==> config.mk <==
export PLATFORM = ihp-sg13g2
export DESIGN_NAME = req_arbiter
export DESIGN_NICKNAME = d
export VERILOG_FILES = /design/src/rtl/req_arbiter.sv
export SDC_FILE = /design/constraint.sdc
export NUM_CORES = 1
export LEC_CHECK = 0
export BUFFER_PORTS_ARGS = -buffer_cell sg13g2_buf_2
export CORE_ASPECT_RATIO = 1.2
export CORE_MARGIN = 25
export CORE_UTILIZATION = 30
export DETAILED_ROUTE_END_ITERATION = 6
export GPL_ROUTABILITY_DRIVEN = 0
export GPL_TIMING_DRIVEN = 0
export PLACE_DENSITY = 0.61
export SLEW_MARGIN = 20
export SYNTH_ARGS = -nofsm -noshare
export SYNTH_HDL_FRONTEND = slang
export SYNTH_SLANG_ARGS = --single-unit
==> constraint.sdc <==
create_clock -name clk -period 1.2 [get_ports clk]
set_clock_uncertainty 0.2 [all_clocks]
set_input_delay 0.12 -clock clk [delete_from_list [all_inputs] [get_ports clk]]
set_output_delay 0.12 -clock clk [all_outputs]
set_load 0.02 [all_outputs]
==> src/rtl/req_arbiter.sv <==
// ---------------------------------------------------------------------------
// req_arbiter
//
// Four-requester round-robin arbiter with a bounded hold time. A requester
// keeps the grant while it keeps requesting, up to MAX_HOLD cycles. After
// that the grant is revoked and a one-cycle timeout pulse is raised. Every
// grant is followed by one dead (GAP) cycle before the next grant can be
// issued.
//
// Ports
//   clk        in   1  rising-edge clock
//   rst        in   1  synchronous active-high reset
//   req        in   4  level-sensitive request lines, one per requester
//   gnt        out  4  registered one-hot grant, 0000 when idle
//   gnt_idx    out  2  registered binary index of the gnt bit, 00 when idle
//   gnt_valid  out  1  high whenever gnt is non-zero
//   timeout    out  1  one-cycle pulse in the GAP cycle after a forced revoke
// ---------------------------------------------------------------------------
module req_arbiter #(
  parameter int unsigned MAX_HOLD = 8  // legal range 2..255
) (
  input  logic       clk,
  input  logic       rst,
  input  logic [3:0] req,
  output logic [3:0] gnt,
  output logic [1:0] gnt_idx,
  output logic       gnt_valid,
  output logic       timeout
);

  localparam logic [1:0] S_IDLE = 2'd0;
  localparam logic [1:0] S_BUSY = 2'd1;
  localparam logic [1:0] S_GAP  = 2'd2;

  // Sized so MAX_HOLD itself is representable; the counter stops there.
  localparam int CNT_W = $clog2(MAX_HOLD + 1);

  logic [1:0]       r_state;
  logic [3:0]       r_gnt;
  logic [1:0]       r_gnt_idx;
  logic             r_gnt_valid;
  logic             r_timeout;
  logic [CNT_W-1:0] r_hold_cnt;
  logic [1:0]       r_ptr;

  logic [7:0]       w_req_dbl;
  logic [2:0]       w_sh;
  logic [3:0]       w_rot;
  logic [1:0]       w_win_ofs;
  logic [1:0]       w_win_idx;
  logic             w_win_valid;
  logic             w_owner_req;
  logic             w_hold_max;

  // Rotate req so that bit 0 is the requester right after the last winner;
  // a plain priority encode on the rotated vector then gives round-robin.
  assign w_req_dbl = {req, req};
  assign w_sh      = {1'b0, r_ptr} + 3'd1;
  assign w_rot     = w_req_dbl[w_sh +: 4];

  // NOTE: every signal written in always_comb gets a default first so no
  // path can leave it unassigned and infer a latch.
  always_comb begin
    w_win_valid = |req;
    w_win_ofs   = 2'd0;
    if (w_rot[0])      w_win_ofs = 2'd0;
    else if (w_rot[1]) w_win_ofs = 2'd1;
    else if (w_rot[2]) w_win_ofs = 2'd2;
    else               w_win_ofs = 2'd3;
    w_win_idx = r_ptr + 2'd1 + w_win_ofs;  // wraps mod 4
  end

  assign w_owner_req = req[r_gnt_idx];
  assign w_hold_max  = (r_hold_cnt == CNT_W'(MAX_HOLD));

  // NOTE: state registers use non-blocking assignments so every register
  // samples the pre-edge values, independent of statement order.
  always_ff @(posedge clk) begin
    if (rst) begin
      r_state     <= S_IDLE;
      r_gnt       <= 4'b0000;
      r_gnt_idx   <= 2'd0;
      r_gnt_valid <= 1'b0;
      r_timeout   <= 1'b0;
      r_hold_cnt  <= '0;
      r_ptr       <= 2'd3;  // requester 0 searched first after reset
    end else begin
      r_timeout <= 1'b0;
      case (r_state)
        S_IDLE, S_GAP: begin
          if (w_win_valid) begin
            r_state     <= S_BUSY;
            r_gnt       <= 4'b0001 << w_win_idx;
            r_gnt_idx   <= w_win_idx;
            r_gnt_valid <= 1'b1;
            r_hold_cnt  <= CNT_W'(1);
          end else begin
            r_state     <= S_IDLE;
            r_gnt       <= 4'b0000;
            r_gnt_idx   <= 2'd0;
            r_gnt_valid <= 1'b0;
            r_hold_cnt  <= '0;
          end
        end
        S_BUSY: begin
          if (!w_owner_req || w_hold_max) begin
            r_state     <= S_GAP;
            r_gnt       <= 4'b0000;
            r_gnt_idx   <= 2'd0;
            r_gnt_valid <= 1'b0;
            r_hold_cnt  <= '0;
            r_ptr       <= r_gnt_idx;
            // A release on the limit edge is a normal release, not a timeout.
            r_timeout   <= w_owner_req;
          end else begin
            r_hold_cnt <= r_hold_cnt + CNT_W'(1);
          end
        end
        default: begin
          r_state     <= S_IDLE;
          r_gnt       <= 4'b0000;
          r_gnt_idx   <= 2'd0;
          r_gnt_valid <= 1'b0;
          r_hold_cnt  <= '0;
        end
      endcase
    end
  end

  assign gnt       = r_gnt;
  assign gnt_idx   = r_gnt_idx;
  assign gnt_valid = r_gnt_valid;
  assign timeout   = r_timeout;

endmodule

==> ihp-sg13g2_excerpts/config.mk <==
# Some lines of ihp-sg13g2/config.mk
# A value set with ?= is a default, which the design's own settings replace.
export DONT_USE_CELLS += \
sg13g2_lgcp_1 \
sg13g2_sighold \
sg13g2_slgcp_1 \
sg13g2_dfrbp_2
export IO_PLACER_V ?= Metal2
export IO_PLACER_H ?= Metal3
export MIN_ROUTING_LAYER    ?= Metal2
export MAX_ROUTING_LAYER    ?= Metal5
==> ihp-sg13g2_excerpts/tech.lef <==
# Some lines of ihp-sg13g2/lef/sg13g2_tech.lef
LAYER Metal2
  TYPE ROUTING ;
  DIRECTION VERTICAL ;
  PITCH 0.48 ;
  WIDTH 0.20 ;
END Metal2
LAYER Metal3
  TYPE ROUTING ;
  DIRECTION HORIZONTAL ;
  PITCH 0.42 ;
  WIDTH 0.20 ;
END Metal3
LAYER Metal4
  TYPE ROUTING ;
  DIRECTION VERTICAL ;
  PITCH 0.48 ;
  WIDTH 0.20 ;
END Metal4
LAYER Metal5
  TYPE ROUTING ;
  DIRECTION HORIZONTAL ;
  PITCH 0.42 ;
  WIDTH 0.20 ;
END Metal5
# Some lines of ihp-sg13g2/lef/sg13g2_stdcell.lef
SITE CoreSite
  CLASS CORE ;
  SIZE 0.48 BY 3.78 ;
END CoreSite
==> ihp-sg13g2_excerpts/setRC.tcl <==
# Some lines of ihp-sg13g2/setRC.tcl
# kohm/um and pF/um, for estimates until the routed wires are extracted.
set_layer_rc -layer Metal2 -resistance 2.53519E-03 -capacitance 1.69121E-04
set_layer_rc -layer Metal3 -resistance 1.54329E-03 -capacitance 1.82832E-04
set_layer_rc -layer Metal4 -resistance 6.31424E-04 -capacitance 1.66454E-04
set_layer_rc -layer Metal5 -resistance 6.84051E-04 -capacitance 8.57431E-05
set_wire_rc -signal -resistance 2.07259E-03 -capacitance 1.73072E-04
set_wire_rc -clock -resistance 2.48603E-03 -capacitance 1.44812E-04
==> ihp-sg13g2_excerpts/cells.lib <==
/* Excerpt of the cell library that the flow read, with its values unchanged. It holds, for a
   selection of cell families, the type with the most instances after synthesis of run 1. Some cells
   of the worst setup path after layout of run 1 are included. Some of that path's arcs have their
   delay table, with only the index points near the path's slews and loads. Where several tables fit
   an arc's edges, the slowest sets its delay; tables that set no delay on this path are left out.
   Further tables are examples, with their first few index points only. Everything else is left out.
   */
/* ihp-sg13g2/lib/sg13g2_stdcell_typ_1p20V_25C.lib */
library (sg13g2_stdcell_typ_1p20V_25C) {
  delay_model : table_lookup;
  capacitive_load_unit (1,pf);
  leakage_power_unit : "1pW";
  time_unit : "1ns";
  voltage_unit : "1V";
  input_threshold_pct_fall : 50;
  input_threshold_pct_rise : 50;
  nom_temperature : 25;
  nom_voltage : 1.2;
  output_threshold_pct_fall : 50;
  output_threshold_pct_rise : 50;
  slew_lower_threshold_pct_fall : 20;
  slew_lower_threshold_pct_rise : 20;
  slew_upper_threshold_pct_fall : 80;
  slew_upper_threshold_pct_rise : 80;
  operating_conditions (sg13g2_stdcell_typ_1p20V_25C) {
    process : 1;
    temperature : 25;
    voltage : 1.2;
  }
  lu_table_template (TIMING_DELAY_7x7ds1) {
    variable_1 : input_net_transition;
    variable_2 : total_output_net_capacitance;
  }
  power_lut_template (passive_POWER_7x1ds1) {
    variable_1 : input_transition_time;
  }
  cell (sg13g2_and4_1) {
    area : 14.5152;
    pin (X) {
      direction : "output";
      function : "(A*B*C*D)";
      max_capacitance : 0.3;
      timing () {
        related_pin : "B";
        timing_sense : positive_unate;
        timing_type : combinational;
        cell_rise (TIMING_DELAY_7x7ds1) {
          index_1 ("0.0186, 0.0966, 0.174");
          index_2 ("0.001, 0.0234");
          values ( \
            "0.127583, 0.210797", \
            "0.157046, 0.240545", \
            "0.18056, 0.26552" \
          );
        }
      }
    }
    pin (A) {
      direction : "input";
      capacitance : 0.00236977;
      rise_capacitance : 0.0023564;
      fall_capacitance : 0.00238314;
    }
    pin (B) {
      direction : "input";
      capacitance : 0.00249579;
      rise_capacitance : 0.00253026;
      fall_capacitance : 0.00246131;
    }
    pin (C) {
      direction : "input";
      capacitance : 0.00249119;
      rise_capacitance : 0.00253497;
      fall_capacitance : 0.00244741;
    }
    pin (D) {
      direction : "input";
      capacitance : 0.00249915;
      rise_capacitance : 0.00255237;
      fall_capacitance : 0.00244592;
    }
  }
  cell (sg13g2_buf_1) {
    area : 7.2576;
    pin (X) {
      direction : "output";
      function : "A";
      max_capacitance : 0.3;
      timing () {
        related_pin : "A";
        timing_sense : positive_unate;
        timing_type : combinational;
        cell_rise (TIMING_DELAY_7x7ds1) {
          index_1 ("0.0186, 0.0966, 0.174");
          index_2 ("0.001, 0.0234, 0.039");
          values ( \
            "0.0497009, 0.115315, 0.158891", \
            "0.0829743, 0.149228, 0.192875", \
            "0.103788, 0.170779, 0.214343" \
          );
        }
      }
    }
    pin (A) {
      direction : "input";
      capacitance : 0.00226339;
      rise_capacitance : 0.00229273;
      fall_capacitance : 0.00223405;
    }
  }
  cell (sg13g2_dfrbpq_1) {
    area : 48.9888;
    cell_leakage_power : 510.516;
    pin (Q) {
      direction : "output";
      function : "IQ";
      max_capacitance : 0.3;
    }
    pin (CLK) {
      direction : "input";
      capacitance : 0.00276968;
      rise_capacitance : 0.00296935;
      fall_capacitance : 0.00253673;
      internal_power () {
        rise_power (passive_POWER_7x1ds1) {
          index_1 ("0.0186, 0.0966");
          values ( \
            "0.0110468, 0.0106605" \
          );
        }
      }
    }
    pin (D) {
      direction : "input";
      capacitance : 0.00141962;
      rise_capacitance : 0.00140953;
      fall_capacitance : 0.00142972;
    }
    pin (RESET_B) {
      direction : "input";
      capacitance : 0.00508666;
      rise_capacitance : 0.00509659;
      fall_capacitance : 0.00507838;
    }
    ff (IQ,IQN) {
      clear : "RESET_B'";
      clocked_on : "CLK";
      next_state : "D";
    }
  }
  cell (sg13g2_dfrbpq_2) {
    area : 50.8032;
    pin (Q) {
      direction : "output";
      function : "IQ";
      max_capacitance : 0.6;
      timing () {
        related_pin : "CLK";
        timing_sense : non_unate;
        timing_type : rising_edge;
        cell_fall (TIMING_DELAY_7x7ds1) {
          index_1 ("0.0186, 0.0966");
          index_2 ("0.001, 0.0468, 0.078");
          values ( \
            "0.166796, 0.229169, 0.264228", \
            "0.204373, 0.266674, 0.301771" \
          );
        }
      }
    }
    pin (CLK) {
      direction : "input";
      capacitance : 0.00277906;
      rise_capacitance : 0.00297907;
      fall_capacitance : 0.00254571;
    }
    pin (D) {
      direction : "input";
      capacitance : 0.00142328;
      rise_capacitance : 0.00141333;
      fall_capacitance : 0.00143324;
    }
    pin (RESET_B) {
      direction : "input";
      capacitance : 0.00513072;
      rise_capacitance : 0.00514108;
      fall_capacitance : 0.00512209;
    }
    ff (IQ,IQN) {
      clear : "RESET_B'";
      clocked_on : "CLK";
      next_state : "D";
    }
  }
  cell (sg13g2_inv_1) {
    area : 5.4432;
    cell_leakage_power : 63.0032;
    pin (Y) {
      direction : "output";
      function : "!(A)";
      max_capacitance : 0.3;
    }
    pin (A) {
      direction : "input";
      capacitance : 0.00286745;
      rise_capacitance : 0.0029192;
      fall_capacitance : 0.00281571;
    }
  }
  cell (sg13g2_nand2_1) {
    area : 7.2576;
    cell_leakage_power : 81.2456;
    pin (Y) {
      direction : "output";
      function : "!(A*B)";
      max_capacitance : 0.3;
    }
    pin (A) {
      direction : "input";
      capacitance : 0.00288593;
      rise_capacitance : 0.00292764;
      fall_capacitance : 0.00284422;
    }
    pin (B) {
      direction : "input";
      capacitance : 0.00297812;
      rise_capacitance : 0.00309603;
      fall_capacitance : 0.0028602;
    }
  }
  cell (sg13g2_o21ai_1) {
    area : 9.072;
    cell_leakage_power : 126.64;
    pin (Y) {
      direction : "output";
      function : "!((A1+A2)*B1)";
      max_capacitance : 0.3;
      timing () {
        related_pin : "B1";
        timing_sense : negative_unate;
        timing_type : combinational;
        when : "(!A1 * A2)";
        cell_rise (TIMING_DELAY_7x7ds1) {
          index_1 ("0.0186, 0.0966");
          index_2 ("0.001, 0.0234");
          values ( \
            "0.0262113, 0.103863", \
            "0.049992, 0.147256" \
          );
        }
      }
    }
    pin (A1) {
      direction : "input";
      capacitance : 0.00337155;
      rise_capacitance : 0.00346418;
      fall_capacitance : 0.00327892;
    }
    pin (A2) {
      direction : "input";
      capacitance : 0.0033406;
      rise_capacitance : 0.00352754;
      fall_capacitance : 0.00315366;
    }
    pin (B1) {
      direction : "input";
      capacitance : 0.00320963;
      rise_capacitance : 0.00329962;
      fall_capacitance : 0.00311964;
    }
  }
}
# The excerpt's cells in the synthesized netlist of run 1
# cell count area_um2
set synth_cell_usage {}
lappend synth_cell_usage {dfrbpq_1 15 734.8}
lappend synth_cell_usage {o21ai_1 8 72.6}
lappend synth_cell_usage {nand2_1 7 50.8}
lappend synth_cell_usage {inv_1 6 32.7}
lappend synth_cell_usage {and4_1 1 14.5}
lappend synth_cell_usage {{types not in the excerpt (23)} 49 566.1}
lappend synth_cell_usage {total 86 1471.5}

# Worst setup path after layout of run 1, arc by arc
# Loads are pin plus wire capacitance. Wire resistance can move a delay away from a plain table lookup.
dict set report layout_launch {
  path_type {register to register}
  launch_clock_arrival_ns 0.1824
}
# cell pins edges input_wire_delay_ns input_slew_ns output_load_pF cell_delay_ns
set layout_path_arcs {}
lappend layout_path_arcs {dfrbpq_2 CLK->Q rise->fall 0.0000 0.0348 0.0098 0.1865}
lappend layout_path_arcs {mux4_1 S0->X fall->rise 0.0000 0.0288 0.0057 0.1976}
lappend layout_path_arcs {and4_1 B->X rise->rise 0.0000 0.0442 0.0110 0.1745}
lappend layout_path_arcs {buf_8 A->X rise->rise 0.0001 0.0680 0.0258 0.0895}
lappend layout_path_arcs {buf_1 A->X rise->rise 0.0003 0.0279 0.0083 0.0751}
lappend layout_path_arcs {nand3_1 C->Y rise->fall 0.0001 0.0427 0.0039 0.0829}
lappend layout_path_arcs {o21ai_1 B1->Y fall->rise 0.0000 0.0598 0.0032 0.0474}
dict set report layout_path_end {
  t_arrival_ns 1.0367
  t_required_ns 1.0527
  slack_ns 0.0160
}

==> impl_results.md, run 1 <==
* Quantity of I/O buffers inserted on ports at 13
* Clock transition time at the flip-flop clock pins of the worst setup and hold paths at 0.03 ns
* Vias at 706
* Cell type with the largest total area after synthesis: dfrbpq_1
* Max-slew violation total from the final report at 0
* Clock root buffer master: buf_4
* Hold Crit Start: rst
* Effective utilization at floorplan at 32.3%
* Fraction of final layout cells sized beyond drive strength 1 at 21.5%
* Post-route core utilization at 41.4%
* Final antenna-violating net count at 0
* Worst-path maximum fanout at 6
* Area fraction in compound gates after synthesis at 11.0%
* Floorplan die area at 14400 um^2
* Share of the synthesized area in the top cell type at 49.9%
* Hold Crit Depth at 4
* Top-Level Pins at 14
* Core area at 4550 um^2
* Critical path start-end classification: reg2reg
* Number of antenna cells inserted at 0
* Post-route non-filler standard cell count at 130
* Clock Power Share at 24.0%
* Area Overhead vs Synth at 28.1%
* Count of warnings emitted by yosys at 1
* Most common cell in the netlist: dfrbpq_1
* Synth Cell Area at 1470 um^2
* Depth of the worst register-to-register path at 6
* Crit share post-route at 98.7%
* Flop and latch count out of synthesis at 15
* Outcome: completed
* Area share of and/or/nand/nor cells after synthesis at 25.2%
* Peak VDD IR at 4.82 mV
* Half-perimeter wire length after detailed placement at 2030 um
* Congestion Overflow GR at 0
* Final Cell Area at 1890 um^2
* Hold Crit Class: in2reg
* Pins over their fanout limit at 0
* Reg2Reg Setup Slack at 0.02 ns
* Dominant synthesized flop cell: dfrbpq_1
* Arrival time at the worst endpoint at 1.04 ns
* WL per Instance at 21.3 um
* Total power density per cell area at 667 nW/um^2
* Row Count at 19
* Post-Syn Instances at 86
* Count of final setup violators at 0
* Largest net degree at the start of global routing at 9
* First-pass GRT wire length at 4590 um
* Comb pwr share at 15.3%
* Total iterations of the first detailed-routing run at 4
* Number of clock buffers inserted by TritonCTS at 5
* Taps Inserted at 0
* Via count of the first global-routing pass at 745
* Post-detailed-placement cell area at 1690 um^2
* Hold EP: gnt[1]
* Final period demand of the worst path at 1.18 ns
* Sequential share of power at 60.7%
* Overall die width at 114 um
* Insertion delay of the later-clocked pin in the worst-skew pair at 0.19 ns
* Max-Cap Viols at 0
* R2r endpoint: gnt[1]
* Overall Global Routing Usage at 3.08%
* XOR/XNOR share of the synthesized area at 2.96%
* Worst Tran Pin Value at 0.190 ns
* Net Sw Power at 0.257 mW
* Buffer depth of the longest clock path at 2
* # clock sinks at 15
* Multiplexer area fraction after synthesis at 5.06%
* Total count of hold-check failures in the final report at 0
* Critical Path Sink Type: flop
* Wirelength, routed at 2770 um
* Total leakage power at 172 nW
* Number of antenna violations at the first check in global routing at 0
* Int Pwr at 1.00 mW
* Critical path launch point type: flop
* Cell types with the highest counts after synthesis: dfrbpq_1, o21ai_1, nand2_1
* Height of the die at 127 um
* Number of unique standard cell types used by synthesis at 28
* Post-Synthesis Mean Instance Area at 17.1 um^2
* Switching share of power at 20.4%
* H-tree depth at 2
* Detailed Route Iter0 Violations at 41
* Placed cell count at 113
* DR DRC count at 0
* Req. time, crit path at 1.05 ns
* FF-to-FF Start: gnt_idx[1]
* Main combinational cell family by area after synthesis: simple AND/OR/NAND/NOR gates
* Setup repair after global routing missed its margin: true
* Slew HR at 92.4%
* Drt via density at 5.43
* Maximum clock rate at 845 MHz
* CTS tree: built
* Net count of the finished layout at 135
* Number of fill cells in the layout at 300
* Area contributors post-synth: dfrbpq_1, o21ai_1, nand2_1, nand2b_1, nand3_1
* Sequential share of the synthesized area at 49.9%
-- stage by stage --
stage	power (mW)	hold WS (ns)	setup WS, ns	TNS (ns)
floorplan	0.883	-0.0241	0.0254	0
global placement	0.938	0.0806	-0.0315	-0.0329
detailed placement	0.944	0.0871	-0.0324	-0.0530
CTS	1.26	0.00748	0.00187	0
global route	1.32	0.0305	-0.0502	-0.166
finish	1.26	0.00767	0.0160	0
-- registers in the layout (all words and copies together), names as in the netlist --
signal,cells
gnt,4
r_hold_cnt,4
gnt_idx,2
r_ptr,2
gnt_valid,1
r_state,1
timeout,1
-- layout by cell type (no fill, tap or decap) --
| master | count |
|---|---|
| xnor2_1 | 1 |
| a21oi_1 | 4 |
| xor2_1 | 2 |
| or2_1 | 2 |
| buf_2 | 14 |
| and4_1 | 1 |
| a21o_1 | 2 |
| buf_4 | 5 |
| and2_1 | 1 |
| nand2_2 | 2 |
| nor4_1 | 2 |
| tiehi | 15 |
| mux2_1 | 2 |
| nand2_1 | 6 |
| or3_1 | 3 |
| buf_8 | 2 |
| nor3_2 | 1 |
| and3_1 | 1 |
| inv_1 | 7 |
| dlygate4sd3_1 | 1 |
| nor2_1 | 4 |
| nand2b_1 | 5 |
| a21o_2 | 1 |
| dfrbpq_1 | 12 |
| o21ai_1 | 8 |
| dfrbpq_2 | 3 |
| mux4_1 | 1 |
| nand3_1 | 5 |
| or4_1 | 2 |
| buf_1 | 10 |
| a221oi_1 | 1 |
| nor2b_1 | 1 |
| nor3_1 | 3 |
-- worst max path at each step --
stage	from	endpoint	slack, ns
2_1_floorplan	gnt_idx[1]	gnt[2]	0.03
4_1_cts	gnt_idx[1]	gnt_idx[1]	0.002
3_3_place_gp	req[1]	gnt_idx[1]	-0.03
3_5_place_dp	req[1]	gnt_idx[1]	-0.03
5_1_grt	gnt_idx[1]	gnt_idx[1]	-0.05
6_report	gnt_idx[1]	gnt[1]	0.02
-- layer usage --
| layer | wire length, um | track usage, % | vias up |
|---|---|---|---|
| Metal1 | - | - | 383 |
| Metal4 | 57 | 0.0657 | 0 |
| Metal5 | 0 | 0 | - |
| Metal2 | 1670 | 8.27 | 312 |
| Metal3 | 1050 | 4.38 | 11 |
-- power by group through the flow --
stage | sequential (mW) | combinational [mW] | clock, mW
final | 0.764 | 0.192 | 0.301
after global routing | 0.771 | 0.216 | 0.336
after CTS | 0.763 | 0.183 | 0.312
after detailed placement | 0.771 | 0.172 | 0
after global placement | 0.768 | 0.170 | 0
after floorplan | 0.779 | 0.104 | 0
-- worst max-delay path, stage by stage (launching register included) --
cell	delay [ns]
dfrbpq_2	0.19
mux4_1	0.20
and4_1	0.17
buf_8	0.09
buf_1	0.08
nand3_1	0.08
o21ai_1	0.05
-- what timing repair did --
action | CTS | global route
setup buffers | 4 | 4
hold buffers | 1 | 0
resized for setup | 0 | 6
endpoints found under the hold margin | 2 | 0
setup endpoints to repair | 2 | 8
gates cloned | 0 | 0
pin swaps | 2 | 5
-- cells by family (layout without fill, tap and decap cells) --
| group | after synthesis | in the layout |
|---|---|---|
| simple gates | 39 | 39 |
| compound gates | 16 | 16 |
| flops | 15 | 15 |
| buf+inv | 9 | 39 |
| xor+xnor | 3 | 3 |
| mux | 3 | 3 |
| other cells | 1 | 15 |
-- cell type report --
type / instances / area [um^2] / area share (%)
timing repair buffer: 22 / 192 / 10.2
clock buffer: 7 / 87.1 / 4.62
multi-input combinational: 61 / 662 / 35.1
inverter: 6 / 32.7 / 1.73
sequential: 15 / 740 / 39.3
tie: 15 / 109 / 5.77
buffer: 3 / 56.2 / 2.98
clock inverter: 1 / 5.44 / 0.289
Power figures use the tool's default switching activity.
==> inputs of run 2 (changes only) <==
--- a/config.mk
+++ b/config.mk
@@ -7,11 +7,11 @@
 export LEC_CHECK = 0
 export BUFFER_PORTS_ARGS = -buffer_cell sg13g2_buf_2
-export CORE_ASPECT_RATIO = 1.2
-export CORE_MARGIN = 25
-export CORE_UTILIZATION = 30
+export CORE_AREA = 25 25 88 91
+export CTS_CLUSTER_SIZE = 8
 export DETAILED_ROUTE_END_ITERATION = 6
+export DIE_AREA = 0 0 113 116
 export GPL_ROUTABILITY_DRIVEN = 0
 export GPL_TIMING_DRIVEN = 0
-export PLACE_DENSITY = 0.61
+export PLACE_DENSITY = 0.71
 export SLEW_MARGIN = 20
 export SYNTH_ARGS = -nofsm -noshare
==> constraint.sdc (replaced) <==
create_clock -name clk -period 1.2 [get_ports clk]
set_clock_uncertainty 0.2 [all_clocks]
set_input_delay 0 -clock clk [delete_from_list [all_inputs] [get_ports clk]]
set_output_delay 0 -clock clk [all_outputs]
set_load 0.02 [all_outputs]
==> run 2 against run 1 <==
- non-clock buffer count is 3 lower
- register-to-register slack hardly changed
- clock power decreased by 27%
- via count decreased by 3.5%
==> impl_results.md, run 2 (synthesis results as in run 1) <==
* Peak VDD IR at 2.69 mV (-44%)
* Hold Crit Class: in2reg
* Req. time, crit path at 1.05 ns (about the same)
* WL per Instance at 21.3 um (-0.37%)
* Total count of hold-check failures in the final report at 0 (unchanged)
* Combined area of the multi-input logic cells at 657 um^2 (-0.82%)
* Core area at 4010 um^2 (-12%)
* Insertion delay of the later-clocked pin in the worst-skew pair at 0.19 ns (about the same)
* # clock sinks at 15 (unchanged)
* Final antenna-violating net count at 0 (unchanged)
* Worst slack, placed at -0.00990 ns (+0.0225 ns)
* Top-Level Pins at 14 (unchanged)
* Quantity of I/O buffers inserted on ports at 13 (unchanged)
* Placed cell count at 113 (unchanged)
* Sequential cell area at 737 um^2 (-0.49%)
* Via count of the first global-routing pass at 694 (-6.8%)
* Leading cell type in the layout, fill and taps excluded: buf_2
* Final hold slack at 0.0288 ns (+0.0211 ns)
* Row Count at 17 (-2)
* Outcome: completed
* Number of antenna cells inserted at 0 (unchanged)
* Count of final setup violators at 0 (unchanged)
* Setup repair after global routing missed its margin: true
* FF-to-FF Start: gnt_idx[1]
* Floorplan die area at 13100 um^2 (-9.2%)
* Crit share post-route at 98.5% (-0.15 points)
* Post-route non-filler standard cell count at 127 (-2.3%)
* Vias at 681 (-3.5%)
* Effective utilization at floorplan at 36.7% (+4.4 points)
* Critical path launch point type: flop
* Slew HR at 92.9% (+0.43 points)
* H-tree depth at 2 (unchanged)
* Half-perimeter wire length after detailed placement at 2010 um (-0.72%)
* R2r endpoint: r_hold_cnt[0]
* Clock transition time at the flip-flop clock pins of the worst setup and hold paths at 0.05 ns (+0.02 ns)
* Worst-path maximum fanout at 7 (+1)
* Final critical-path setup slack at 0.0178 ns (+0.00181 ns)
* Total leakage power at 142 nW (-18%)
* Final period demand of the worst path at 1.18 ns (-0.00181 ns)
* Drt via density at 5.36 (-1.3%)
* Taps Inserted at 0 (unchanged)
* Congestion Overflow GR at 0 (unchanged)
* Number of clock buffers inserted by TritonCTS at 5 (unchanged)
* Area Overhead vs Synth at 24.8%
* Detailed Route Iter0 Violations at 110 (+170%)
* Launching element of the worst setup path: gnt_idx[1]
* Pins over their fanout limit at 0 (unchanged)
* Number of antenna violations at the first check in global routing at 0 (unchanged)
* Overall Global Routing Usage at 3.00% (-0.077 points)
* Maximum clock rate at 846 MHz (+0.15%)
* Buffer depth of the longest clock path at 2 (unchanged)
* Overall die width at 113 um (-0.82%)
* Height of the die at 116 um (-8.5%)
* Max-Cap Viols at 0 (unchanged)
* Number of fill cells in the layout at 257 (-14%)
* Total power density per cell area at 636 nW/um^2 (-4.6%)
* CTS tree: built
* Total iterations of the first detailed-routing run at 2 (-2)
* First-pass GRT wire length at 4170 um (-9.1%)
* Clock root buffer master: buf_2
* Reg2Reg Setup Slack at 0.02 ns (about the same)
* Top library cells by usage in the layout, fill and taps aside: buf_2, tiehi, dfrbpq_1
* Wirelength, routed at 2700 um (-2.7%)
* Critical Path Sink Type: flop
* Arrival time at the worst endpoint at 1.03 ns (about the same)
* DR DRC count at 0 (unchanged)
* Max-slew violation total from the final report at 0 (unchanged)
* Worst Tran Pin Value at 0.179 ns (-0.0109 ns)
* Depth of the worst register-to-register path at 5 (-1)
* Critical path start-end classification: reg2reg
* Fraction of final layout cells sized beyond drive strength 1 at 18.9% (-2.6 points)
* Worst setup path endpoint: r_hold_cnt[0]
* Largest net degree at the start of global routing at 9 (unchanged)
* Net count of the finished layout at 132 (-2.2%)
[run 2: cell types whose count changed in the layout (fill, tap and decap cells not counted), sizes merged]
cell,previous run,this run
dlygate4sd3,1,3
buf,31,26
[run 2: worst min-delay path by stage]
stage,endpoint,from,cells after the start,slack [ns]
after floorplan,r_state[1],rst,1,-0.14
after global placement,r_state[1],rst,2,-0.04
after CTS,gnt[0],req[0],4,0.02
after global routing,gnt[1],req[0],5,0.06
after detailed placement,r_state[1],rst,2,-0.03
final,gnt[1],req[0],5,0.03
[run 2: what timing repair did]
item	in CTS	in global routing
endpoints found under the hold margin	10	0
hold buffers	3	0
gates resized for setup	0	1
setup buffers	2	1
setup endpoints to repair	2	6
pin swaps	2	1
[run 2: cell type report]
cell class / count / area share [%]
clock buffers: 7 / 3.26
clock inverters: 1 / 0.296
repair buffers: 19 / 10.3
flip-flops and latches: 15 / 40.1
inverters: 6 / 1.78
multi-input cells: 61 / 35.8
tie cells: 15 / 5.93
plain buffers: 3 / 2.57
[run 2: per-stage QoR]
step / power, mW / setup TNS (ns) / util [%] / instance area, um^2
3_3_place_gp: 0.938 / 0 / 42.2 / 1690
4_1_cts: 1.18 / 0 / 45.4 / 1820
3_5_place_dp: 0.942 / -0.0130 / 42.2 / 1690
5_1_grt: 1.23 / -0.159 / 45.8 / 1840
2_1_floorplan: 0.883 / 0 / - / 1570
6_report: 1.17 / 0 / 45.8 / 1840
[run 2: power by group]
| part | internal (mW) | total, mW | switching (mW) |
|---|---|---|---|
| clock | 0.103 | 0.221 | 0.118 |
| combinational | 0.0892 | 0.186 | 0.0965 |
| sequential | 0.730 | 0.761 | 0.0307 |
| total | 0.923 | 1.17 | 0.245 |
[run 2: worst max-delay path: stages (launching register included)]
cell	delay, ns
dfrbpq_2	0.20
mux4_1	0.21
and4_1	0.17
buf_8	0.09
nand2_2	0.08
o21ai_1	0.10
[run 2: layer usage]
layer	part of all wire (%)	GRT usage, %	routed length [um]	up-vias
Metal1	-	-	-	377
Metal2	56	7.28	1520	300
Metal3	43	4.93	1160	4
Metal4	0.74	0	20	0
Metal5	0	0	0	-
==> inputs of run 3 (changes only) <==
Settings changed: MAX_ROUTING_LAYER set to Metal4.
==> run 3 against run 2 <==
- global-route usage up 1.1 points
- via count up 0.15%
- first-iteration DRC count down 2.7%
- critical path type unchanged
- design area unchanged
- utilization unchanged
==> impl_results.md, run 3 (synthesis results as in run 1) <==
* DR DRC count at 0 (unchanged)
* Peak VDD IR at 2.70 mV (+0.40%)
* Floorplan die area at 13100 um^2 (unchanged)
* Overall die width at 113 um (unchanged)
* Outcome: completed
* Setup repair after global routing missed its margin: true
* Worst-path maximum fanout at 7 (unchanged)
* Sequential share of power at 65.1% (about the same)
* Int Pwr at 0.923 mW (about the same)
* Arrival time at the worst endpoint at 1.03 ns (about the same)
* Crit-path leading delay family: simple AND/OR/NAND/NOR gates
* Critical Path Sink Type: flop
* Total iterations of the first detailed-routing run at 2 (unchanged)
* Insertion delay of the later-clocked pin in the worst-skew pair at 0.19 ns (about the same)
* Worst setup path endpoint: r_hold_cnt[0]
* Depth of the worst register-to-register path at 5 (unchanged)
* Clock Power Share at 19.0% (about the same)
* Cell with the largest stage delay on the worst path: mux4_1
* Post-route core utilization at 45.8% (unchanged)
* Crit share post-route at 98.4% (about the same)
* Net Sw Power at 0.246 mW (+0.42%)
* Req. time, crit path at 1.05 ns (about the same)
* Final period demand of the worst path at 1.18 ns (-0.00100 ns)
* First-pass GRT wire length at 4180 um (+0.19%)
* Accumulated negative setup slack at 0 ns (unchanged)
* Clock transition time at the flip-flop clock pins of the worst setup and hold paths at 0.05 ns (about the same)
* Fraction of final layout cells sized beyond drive strength 1 at 18.9% (unchanged)
* Row Count at 17 (unchanged)
* Critical path launch point type: flop
* Total count of hold-check failures in the final report at 0 (unchanged)
* Worst path depth at 5 (unchanged)
* Core area at 4010 um^2 (unchanged)
* Critical path start-end classification: reg2reg
* Effective utilization at floorplan at 36.7% (unchanged)
* Max-Cap Viols at 0 (unchanged)
* Wirelength, routed at 2710 um (+0.48%)
* Via count of the first global-routing pass at 703 (+1.3%)
* Quantity of I/O buffers inserted on ports at 13 (unchanged)
* Count of final setup violators at 0 (unchanged)
* FF-to-FF Start: gnt_idx[1]
* Net count of the finished layout at 132 (unchanged)
* Top library cells by usage in the layout, fill and taps aside: buf_2, tiehi, dfrbpq_1
* # clock sinks at 15 (unchanged)
* Worst Tran Pin Value at 0.180 ns (+0.00158 ns)
* Max-slew violation total from the final report at 0 (unchanged)
* Comb pwr share at 15.9% (about the same)
* Total power density per cell area at 637 nW/um^2 (about the same)
* Critical Path Max Stage Delay at 0.21 ns (about the same)
* Maximum clock rate at 847 MHz (about the same)
* Slew HR at 92.8% (about the same)
* Switching share of power at 21.1% (+0.071 points)
* Hold Crit Class: in2reg
* Number of clock buffers inserted by TritonCTS at 5 (unchanged)
* Number of fill cells in the layout at 257 (unchanged)
* Largest net degree at the start of global routing at 9 (unchanged)
* Count of buffering cells on the critical path with inverters included at 1 (unchanged)
* Overall Global Routing Usage at 4.14% (+1.1 points)
* Reg2Reg Setup Slack at 0.02 ns (about the same)
* WL per Instance at 21.4 um (+0.48%)
* Final antenna-violating net count at 0 (unchanged)
* Half-perimeter wire length after detailed placement at 2010 um (unchanged)
* Top-Level Pins at 14 (unchanged)
* Taps Inserted at 0 (unchanged)
* H-tree depth at 2 (unchanged)
* Number of antenna violations at the first check in global routing at 0 (unchanged)
* CTS tree: built
* Height of the die at 116 um (unchanged)
* Worst path cell trace: mux4_1, and4_1, buf_8, nand2_2, o21ai_1
* Pins over their fanout limit at 0 (unchanged)
* Leading cell type in the layout, fill and taps excluded: buf_2
* Total leakage power at 142 nW (unchanged)
* Launching element of the worst setup path: gnt_idx[1]
* Buffer depth of the longest clock path at 2 (unchanged)
* Drt via density at 5.37 (+0.15%)
* Vias at 682 (+0.15%)
* Detailed Route Iter0 Violations at 107 (-2.7%)
* Clock root buffer master: buf_2
* Area Overhead vs Synth at 24.8% (unchanged)
* Number of antenna cells inserted at 0 (unchanged)
* R2r endpoint: r_hold_cnt[0]
* Congestion Overflow GR at 0 (unchanged)
-- run 3: repair_timing --
action / 4_1_cts / 5_1_grt
endpoints found under the setup margin: 2 / 6
setup buffers: 2 / 1
resized for setup: 0 / 1
hold buffers: 3 / 0
endpoints found under the hold margin: 10 / 0
pin swaps: 2 / 1
-- run 3: layer usage --
layer,GRT usage [%],vias up,wire length (um)
Metal1,-,377,-
Metal2,7.31,301,1530
Metal4,0,0,19
Metal3,4.90,4,1160
Metal5,-,-,0
-- run 3: tightest hold or removal path, stage by stage --
cell and delay [ns]:
buf_2 0.09, nand2b_1 0.05, a21oi_1 0.07, o21ai_1 0.10, o21ai_1 0.06
-- run 3: cell type report --
cell class	count	area (um^2)	area share [%]
Buffer	3	47.2	2.57
Sequential cell	15	737	40.1
Clock inverter	1	5.44	0.296
Clock buffer	7	59.9	3.26
Multi-Input combinational cell	61	657	35.8
Inverter	6	32.7	1.78
Tie cell	15	109	5.93
Timing Repair Buffer	19	189	10.3
-- run 3: power groups by stage --
| stage | clock network [mW] | logic, mW | registers [mW] |
|---|---|---|---|
| finish | 0.222 | 0.186 | 0.761 |
| detailed placement | 0 | 0.171 | 0.771 |
| floorplan | 0 | 0.104 | 0.779 |
| global placement | 0 | 0.169 | 0.769 |
| global route | 0.258 | 0.207 | 0.764 |
| CTS | 0.232 | 0.184 | 0.761 |
-- run 3: per-stage QoR --
| stage | setup slack, ns | std cells | power (mW) | instance area [um^2] | hold WS [ns] |
|---|---|---|---|---|---|
| floorplan | 0.0254 | 100 | 0.883 | 1570 | -0.144 |
| global route | -0.0498 | 127 | 1.23 | 1840 | 0.0567 |
| detailed placement | -0.00990 | 113 | 0.942 | 1690 | -0.0331 |
| global placement | 0.00582 | 113 | 0.938 | 1690 | -0.0371 |
| CTS | 0.00103 | 126 | 1.18 | 1820 | 0.0161 |
| finish | 0.0188 | 127 | 1.17 | 1840 | 0.0310 |
-- run 3: how the worst min path moves through the flow --
| stage | startpoint | endpoint | slack (ns) | cells after the start |
|---|---|---|---|---|
| finish | req[0] | gnt[1] | 0.03 | 5 |
| global placement | rst | r_state[1] | -0.04 | 2 |
| CTS | req[0] | gnt[0] | 0.02 | 4 |
| detailed placement | rst | r_state[1] | -0.03 | 2 |
| global route | req[0] | gnt[1] | 0.06 | 5 |
| floorplan | rst | r_state[1] | -0.14 | 1 |
